## config.mk

```make
export PLATFORM = asap7
export DESIGN_NAME = conv_layer_scheduler
export DESIGN_NICKNAME = d
export VERILOG_FILES = /design/src/rtl/conv_sched_pkg.sv /design/src/rtl/frame_pingpong_buf.sv /design/src/rtl/conv_layer_scheduler.sv
export SDC_FILE = /design/constraint.sdc
export NUM_CORES = 2
export LEC_CHECK = 0
export BUFFER_PORTS_ARGS = -buffer_cell BUFx2_ASAP7_75t_R
export CAP_MARGIN = 20
export CORE_AREA = 1 1 80.7 88.8
export CORNER = BC
export CTS_CLUSTER_DIAMETER = 5
export CTS_CLUSTER_SIZE = 30
export DETAILED_ROUTE_END_ITERATION = 10
export DIE_AREA = 0 0 81.7 89.8
export PLACE_DENSITY = 0.7
export SLEW_MARGIN = 0
export SYNTH_ARGS = -nofsm -noshare
export SYNTH_HDL_FRONTEND = slang
export SYNTH_SLANG_ARGS = --single-unit
```

## constraint.sdc

```tcl
# times in ps, capacitances in fF
create_clock -name clk_i -period 297 [get_ports clk_i]
set_input_delay 14.85 -clock clk_i [delete_from_list [all_inputs] [get_ports clk_i]]
set_output_delay 14.85 -clock clk_i [all_outputs]
set_load 2 [all_outputs]
```

## src/rtl/conv_sched_pkg.sv

```systemverilog
// Shared types for the convolution-layer scheduler: sequencing states and frame sizing.
package conv_sched_pkg;

   typedef enum logic [2:0] {
      eIDLE,
      eSTART,
      eSTREAM,
      eWAIT,
      eDONE
   } state_e;

   function automatic int frame_words(input int height, input int width);
      return height * width;
   endfunction

endpackage

```

## src/rtl/frame_pingpong_buf.sv

```systemverilog
// Two-bank frame buffer: upstream fills one bank while the scheduler streams the other.
module frame_pingpong_buf #(
   parameter int WORD_SIZE   = 16,
   parameter int FRAME_WORDS = 128
) (
   input  logic                        clk_i,
   input  logic                        reset_ni,
   input  logic                        wr_valid_i,
   output logic                        wr_ready_o,
   input  logic signed [WORD_SIZE-1:0] wr_data_i,
   input  logic                        rd_advance_i,
   input  logic                        rd_release_i,
   output logic                        rd_full_o,
   output logic                        rd_last_o,
   output logic signed [WORD_SIZE-1:0] rd_data_o
);

   localparam int PTR_W = (FRAME_WORDS > 1) ? $clog2(FRAME_WORDS) : 1;
   localparam logic [PTR_W-1:0] LAST_PTR = PTR_W'(FRAME_WORDS - 1);

   logic signed [WORD_SIZE-1:0] mem_q [2][FRAME_WORDS];
   logic [1:0]       full_q, full_d;
   logic             wr_bank_q, wr_bank_d, rd_bank_q, rd_bank_d;
   logic [PTR_W-1:0] wr_ptr_q, wr_ptr_d, rd_ptr_q, rd_ptr_d;
   logic             wr_fire;

   assign wr_ready_o = !full_q[wr_bank_q];
   assign wr_fire    = wr_valid_i && wr_ready_o;
   assign rd_full_o  = full_q[rd_bank_q];
   assign rd_last_o  = (rd_ptr_q == LAST_PTR);
   assign rd_data_o  = mem_q[rd_bank_q][rd_ptr_q];

   // A write can never target the bank being released (it is full), so both flag edits coexist.
   always_comb begin
      full_d    = full_q;
      wr_bank_d = wr_bank_q;
      wr_ptr_d  = wr_ptr_q;
      rd_bank_d = rd_bank_q;
      rd_ptr_d  = rd_ptr_q;
      if (wr_fire) begin
         if (wr_ptr_q == LAST_PTR) begin
            full_d[wr_bank_q] = 1'b1;
            wr_ptr_d          = '0;
            wr_bank_d         = !wr_bank_q;
         end else begin
            wr_ptr_d = wr_ptr_q + 1'b1;
         end
      end
      if (rd_release_i) begin
         full_d[rd_bank_q] = 1'b0;
         rd_ptr_d          = '0;
         rd_bank_d         = !rd_bank_q;
      end else if (rd_advance_i) begin
         rd_ptr_d = rd_ptr_q + 1'b1;
      end
   end

   always_ff @(posedge clk_i or negedge reset_ni) begin
      if (!reset_ni) begin
         full_q    <= '0;
         wr_bank_q <= 1'b0;
         wr_ptr_q  <= '0;
         rd_bank_q <= 1'b0;
         rd_ptr_q  <= '0;
      end else begin
         full_q    <= full_d;
         wr_bank_q <= wr_bank_d;
         wr_ptr_q  <= wr_ptr_d;
         rd_bank_q <= rd_bank_d;
         rd_ptr_q  <= rd_ptr_d;
      end
   end

   always_ff @(posedge clk_i) begin
      if (wr_fire) begin
         mem_q[wr_bank_q][wr_ptr_q] <= wr_data_i;
      end
   end

endmodule

```

## src/rtl/conv_layer_scheduler.sv

```systemverilog
// Feeds one buffered input frame to a bank of lockstep convolution units and
// hands the combined result to the next layer with a single valid/yumi handshake.
module conv_layer_scheduler
   import conv_sched_pkg::*;
#(
   parameter int NUM_CONVS          = 4,
   parameter int INPUT_LAYER_HEIGHT = 64,
   parameter int KERNEL_WIDTH       = 2,
   parameter int WORD_SIZE          = 16
) (
   input  logic                        clk_i,
   input  logic                        reset_ni,
   input  logic                        valid_i,
   output logic                        ready_o,
   input  logic signed [WORD_SIZE-1:0] data_i,
   output logic                        conv_start_o,
   output logic                        conv_valid_o,
   output logic signed [WORD_SIZE-1:0] conv_data_o,
   input  logic [NUM_CONVS-1:0]        conv_ready_i,
   input  logic [NUM_CONVS-1:0]        conv_valid_i,
   output logic                        conv_yumi_o,
   output logic                        valid_o,
   input  logic                        yumi_i,
   output logic                        busy_o,
   output logic [15:0]                 frames_o
);

   localparam int FRAME_WORDS = frame_words(INPUT_LAYER_HEIGHT, KERNEL_WIDTH);

   state_e      state_q, state_d;
   logic [15:0] frames_q, frames_d;
   logic        rd_full, rd_last, fire;

   frame_pingpong_buf #(
      .WORD_SIZE  (WORD_SIZE),
      .FRAME_WORDS(FRAME_WORDS)
   ) u_buf (
      .clk_i       (clk_i),
      .reset_ni    (reset_ni),
      .wr_valid_i  (valid_i),
      .wr_ready_o  (ready_o),
      .wr_data_i   (data_i),
      .rd_advance_i(fire && !rd_last),
      .rd_release_i(fire && rd_last),
      .rd_full_o   (rd_full),
      .rd_last_o   (rd_last),
      .rd_data_o   (conv_data_o)
   );

   always_comb begin
      state_d      = state_q;
      frames_d     = frames_q;
      conv_start_o = 1'b0;
      conv_valid_o = 1'b0;
      conv_yumi_o  = 1'b0;
      valid_o      = 1'b0;
      fire         = 1'b0;
      unique case (state_q)
         eIDLE: begin
            if (rd_full) state_d = eSTART;
         end
         eSTART: begin
            conv_start_o = 1'b1;
            state_d      = eSTREAM;
         end
         eSTREAM: begin
            conv_valid_o = 1'b1;
            fire         = &conv_ready_i;
            if (fire && rd_last) state_d = eWAIT;
         end
         eWAIT: begin
            if (&conv_valid_i) state_d = eDONE;
         end
         eDONE: begin
            valid_o     = 1'b1;
            conv_yumi_o = yumi_i;
            if (yumi_i) begin
               frames_d = frames_q + 16'd1;
               state_d  = eIDLE;
            end
         end
         default: state_d = eIDLE;
      endcase
   end

   always_ff @(posedge clk_i or negedge reset_ni) begin
      if (!reset_ni) begin
         state_q  <= eIDLE;
         frames_q <= '0;
      end else begin
         state_q  <= state_d;
         frames_q <= frames_d;
      end
   end

   assign busy_o   = (state_q != eIDLE);
   assign frames_o = frames_q;

endmodule

```

# == Word-level counts from Yosys, hierarchy flattened ==
# Memories as Yosys holds them, arrays and structs flattened.
# Cells that the tools add are included.
# word_totals
regBits,37
mem_bits_rw,4096
input_bits,28
output_inout_bits,38
memories,1
# memory_table
memory,words,word_bits,rd,rd_clocked_by_memory_dff,wr,line,source
u_buf.mem_q,2,2048,1,0,1,frame_pingpong_buf.sv:21,logic signed [WORD_SIZE-1:0] mem_q [2][FRAME_WORDS];
# classes
n_addsub,3
order_cmp,7
n_eq_ne,10
n_mux,31
bitwise_logic,5
n_reduce_logical,19
# op_table
operator,n
two-way mux 2048 bit,1
binary-select mux 16 bit (select 7 bit),1
demux 16 bit (select 7 bit),1
two-way mux 16 bit,3
two-way mux 7 bit,3
"adder 16 x 1 -> 16 bit, second input constant",1
"greater-or-equal comparator 8 bit, second input constant",2
NOT 7 -> 8 bit,2
case mux 3 bit (5 select lines),1
"adder 7 x 1 -> 7 bit, second input constant",2
"equality test 7 bit, second input constant",2
two-way mux 1 bit,12
two-way mux 3 bit,4
AND reduction 4 bit,3
"< comparator 8 x 1 -> 1 bit, second input constant",1
"!= test 2 bit, second input constant",4
logical AND 1 bit,7
"equality test 3 x 2 -> 1 bit, second input constant",2
two-way mux 2 bit,3
zero test 1 bit,4
"< comparator 1 x 2 -> 1 bit, second input constant",2
AND reduction 2 bit,2
"equality test 3 x 1 -> 1 bit, second input constant",1
"equality test 3 bit, second input constant",1
8 further kinds,10

# == Logic depth before layout (Yosys ltp) ==
# depth
ltp_word,9
depth_mapped,13

# == Cells and area by module ==
# Synthesis repeated with hierarchy kept, for this count alone.
# unflattened
hier_cells,21320
hier_area_um2,2775.697
# by_module_without_submodules
module,instances,cells_each,area_per_inst_um2
frame_pingpong_buf,1,21217,2760.650
conv_layer_scheduler,1,103,15.047

# == Worst setup path after synthesis ==
# OpenSTA, ideal clock, no wires.
# synth_timing
path_type,reg-to-output
from,register u_buf.rd_bank_q
to,output port conv_data_o[0]
arrival_ps,279.0
required_ps,282.2
path_slack_ps,3.1
stages_incl_launch_ff,11
n_path_buf,4
cell_sequence,DFFASRHQNx1 BUFx3 BUFx3 BUFx2 BUFx2 OA211x2 OA21x2 OR5x1 AO32x1 AND3x1 OR4x1
# synth_between
elab_chain_len,4
# synth_lines
item,line,source
from (decl),frame_pingpong_buf.sv:23,"logic wr_bank_q, wr_bank_d, rd_bank_q, rd_bank_d;"
from (signal assigned),frame_pingpong_buf.sv:69,rd_bank_q <= rd_bank_d;
memory read (2 x 2048 bit),n/a,
binary-select mux 16 bit (select 7 bit),frame_pingpong_buf.sv:31,assign rd_data_o = mem_q[rd_bank_q][rd_ptr_q];
two-way mux 16 bit (not written as such) (2 in a row),frame_pingpong_buf.sv:31,
to (decl),conv_layer_scheduler.sv:18,"output logic signed [WORD_SIZE-1:0] conv_data_o,"
# No other way between the ends. The select of a mux whose other input is x is not followed.

# == Final worst setup path ==
# layout_timing
from,register u_buf.rd_bank_q
to,output port conv_data_o[12]
# The elaborated chain is that of the path after synthesis.

==> flow_summary.ini <==
[sta]
grt_setup_unrepaired = yes
fin_tns_setup_ps = -3382
fin_crit_sh = 1.74
highest_achievable_clock_rate_mhz = 1940
slew_viol_final = 0
timing.final.hold_violations = 0
fin_worst_skew_ps = 14.0
slew-limit-headroom = 0.183
tmin_final_ps = 516
final_setup_margin_ps = -219
report.final.setup_viol = 17
worst-slew-pin-transition_ps = 261

[placed_design]
globalplace.congestion = 0.609
io_buffer_count = 65
pre_cts_slack_ps = -95.9
post-dp-hpwl_mm = 46.8

[route]
vias = 194235
drc = 0
wl_m2_mm = 25.6
route.m3.wl_mm = 34.4
top_layer = M7
routedWlPerCell_um = 2.96
dr.pass1.iters = 6
drt_first_iter_violations = 4855
route.antenna.remaining_nets = 0
detailroute.wirelength.m4_mm = 8.92
drt_wl_total_mm = 70.7
detail_route.vias_per_cell = 8.13

[power]
power_leakage_nw = 2340
vdd_ir_drop_max_mv = 11.6
sw_frac_of_total = 0.248
internal-power_mw = 60.1
finalPower_mw = 80.0
sw_pwr_mw = 19.9
power.sequential.fraction = 0.378
comb_power_share = 0.165
powerDensity_nw_per_um2 = 25400
clock_power_share = 0.457

[synthesis]
yosys_warnings = 1
synth_seq_cells = 4133
syn-mean-instance-area_sq_um = 0.125
yosys.cell_types.count = 44
ys_dominant_reg_cell = DFFHQNx1
post_synth_inst_count = 22198
synth_area_sq_um = 2780
yosysSeqAreaShare = 0.434
synth_async_sr_flop_share = 0.00895

[worst_hold_path]
hold_path.class = input pin to register

[clock_tree]
worst_skew_pair.late_latency_ps = 123
clock_tree.htree_level_count = 5
clkSinkCount = 4133
cts_tree = built
clk_path_buf_depth = 4
clkSlewWorstSetupHoldPaths_ps = 12
tritoncts.num_buffers = 461
clk_root_buf = BUFx24

[flow_run]
cap_violations = 0

[floorplanning]
design.portCount = 66
die_width_um = 81.7
fp.coreArea_sq_um = 6970
initial_util = 0.399
chipHeight_um = 89.8
row_count = 324
fp.dieArea_sq_um = 7340

[finish]
final_common_cell = AO21x1
syn_to_final_growth_pct = 13.1
antenna_cells = 0
layout_net_count = 22390
most-common-layout-cells = AO21x1 (4,526), NOR2x1 (4,108), DFFHQNx1 (4,096)
post_route_cells_drive_above_1_share = 0.249

[global_route]
grt_max_degree = 70
first_pass_grt_wire_length_mm = 102
groute.usage.overall = 0.110
overflow = 0
vias_in_the_first_global_route = 168085

[status]
run_status = complete, but fails checks
violated_checks = negative setup slack

[setup_path]
critical_path_class = register to primary output
crit_path_end_kind = primary output
critical_path.startpoint_type = register
required_time_at_the_endpoint_of_the_critical_path_ps = 282
critical_path_peak_fanout = 29
cp_arrival_ps = 501
==> what timing repair did <==
item | in CTS | in global routing
hold endpoints to repair | 4167 | 0
setup buffers | 22 | 14
pin swaps | 47 | 30
endpoints found under the setup margin | 18 | 246
hold buffers | 189 | 0
gates cloned | 5 | 18
==> sequential cells by signal (all words and copies together) (netlist names) <==
signal,flops
u_buf.wr_bank_q,1
u_buf.rd_bank_q,1
u_buf.full_q,2
u_buf.mem_q,4096
state_q,3
frames_o,16
u_buf.rd_ptr_q,7
u_buf.wr_ptr_q,7
==> per-stage QoR <==
step / hold WS [ps] / area [sq um] / util / std cells
floorplan: -2.05 / 2780 / - / 22234
global placement: 36.9 / 2830 / 0.406 / 22788
global route: 7.41 / 3150 / 0.452 / 23904
finish: 16.6 / 3150 / 0.452 / 23904
detailed placement: 37.7 / 2830 / 0.406 / 22788
CTS: 0.0726 / 3140 / 0.451 / 23872
==> worst max-delay path, stage by stage (launching register included) <==
cell	delay, ps
DFFASRHQNx1	47
BUFx6f	19
BUFx3	21
BUFx10	26
OA211x2	49
OA21x2	18
OR4x1	28
AO33x2	35
OR2x2	26
AO32x1	34
OR2x2	25
BUFx3	16
==> layer usage <==
layer / vias to the layer above / global-route usage
M7: - / 0.000186
M6: 2 / 0.0000168
M5: 12 / 0.0177
M4: 1090 / 0.0293
M3: 11743 / 0.229
M2: 107583 / 0.259
M1: 73805 / -
==> power groups by stage <==
stage	registers, mW	logic [mW]	clock network (mW)
floorplan	30.6	10.9	0
global placement	30.8	12.7	0
detailed placement	30.9	12.7	0
CTS	30.2	13.0	36.6
global route	30.4	13.7	37.5
finish	30.2	13.2	36.6
==> layout make-up <==
class / count / area [sq um]
repair buffers: 1768 / 198
clock inverters: 222 / 41.3
fillers: 31266 / 3820
multi-input cells: 14317 / 1350
well taps: 1137 / 33.2
clock buffers: 646 / 246
flip-flops and latches: 4133 / 1210
inverters: 1644 / 72.1
tie cells: 37 / 1.62
==> Yosys cell counts (4+ instances only) <==
| master | instances | area [sq um] |
|---|---|---|
| OR2x2 | 136 | 11.9 |
| OA221x2 | 38 | 8.86 |
| OR5x1 | 34 | 3.97 |
| AO21x1 | 4528 | 396 |
| AND5x1 | 6 | 0.700 |
| AND4x1 | 35 | 3.57 |
| BUFx6f | 13 | 1.90 |
| OAI21x1 | 123 | 14.3 |
| AND2x2 | 457 | 40.0 |
| NOR3x1 | 8 | 1.28 |
| AOI211x1 | 4 | 0.700 |
| AO221x1 | 29 | 4.23 |
| BUFx4f | 8 | 0.933 |
| AO32x1 | 25 | 2.92 |
| OR4x1 | 320 | 32.7 |
| BUFx3 | 282 | 24.7 |
| AOI22x1 | 5 | 0.729 |
| OA21x2 | 530 | 54.1 |
| NOR2x2 | 27 | 3.94 |
| NOR2x1 | 4121 | 361 |
| OAI22x1 | 90 | 13.1 |
| OA33x2 | 20 | 2.92 |
| NAND2x1 | 1686 | 147 |
| OA22x2 | 4 | 0.583 |
| AO33x2 | 15 | 2.19 |
| DFFASRHQNx1 | 37 | 14.0 |
| BUFx2 | 1799 | 131 |
| AND2x4 | 80 | 11.7 |
| DFFHQNx1 | 4096 | 1190 |
| XNOR2x2 | 21 | 3.37 |
| INVx1 | 1641 | 71.8 |
| OA211x2 | 1646 | 192 |
| AND3x1 | 194 | 17.0 |
| AO22x1 | 4 | 0.525 |
| OR3x1 | 118 | 10.3 |
==> final timing paths <==
check | cells past startpoint | slack [ps] | from | to
min | 8 | 17 | data_i[11] | u_buf.mem_q[0][603]$_DFFE_PP_
max in group asynchronous | 12 | 198 | reset_ni | u_buf.wr_ptr_q[4]$_DFFE_PN0P_
max reg2reg | 13 | -0.7 | u_buf.wr_bank_q$_DFFE_PN0P_ | u_buf.mem_q[0][17]$_DFFE_PP_
max | 11 | -219 | u_buf.rd_bank_q$_DFFE_PN0P_ | conv_data_o[12]
min reg2reg | 1 | 41 | frames_o[15]$_DFFE_PN0P_ | frames_o[15]$_DFFE_PN0P_
min in group asynchronous | 12 | 43 | reset_ni | frames_o[9]$_DFFE_PN0P_
==> logic make-up after synthesis <==
family / count (synthesis) / synth area share
AND/OR/NAND/NOR: 7226 / 0.232
flip-flops: 4133 / 0.434
AO/OA/AOI/OAI: 7068 / 0.249
other: 1 / 0.0000157
buffers and inverters: 3747 / 0.0830
XOR/XNOR: 23 / 0.00134
Note: power is estimated with default switching activity, not from simulation.
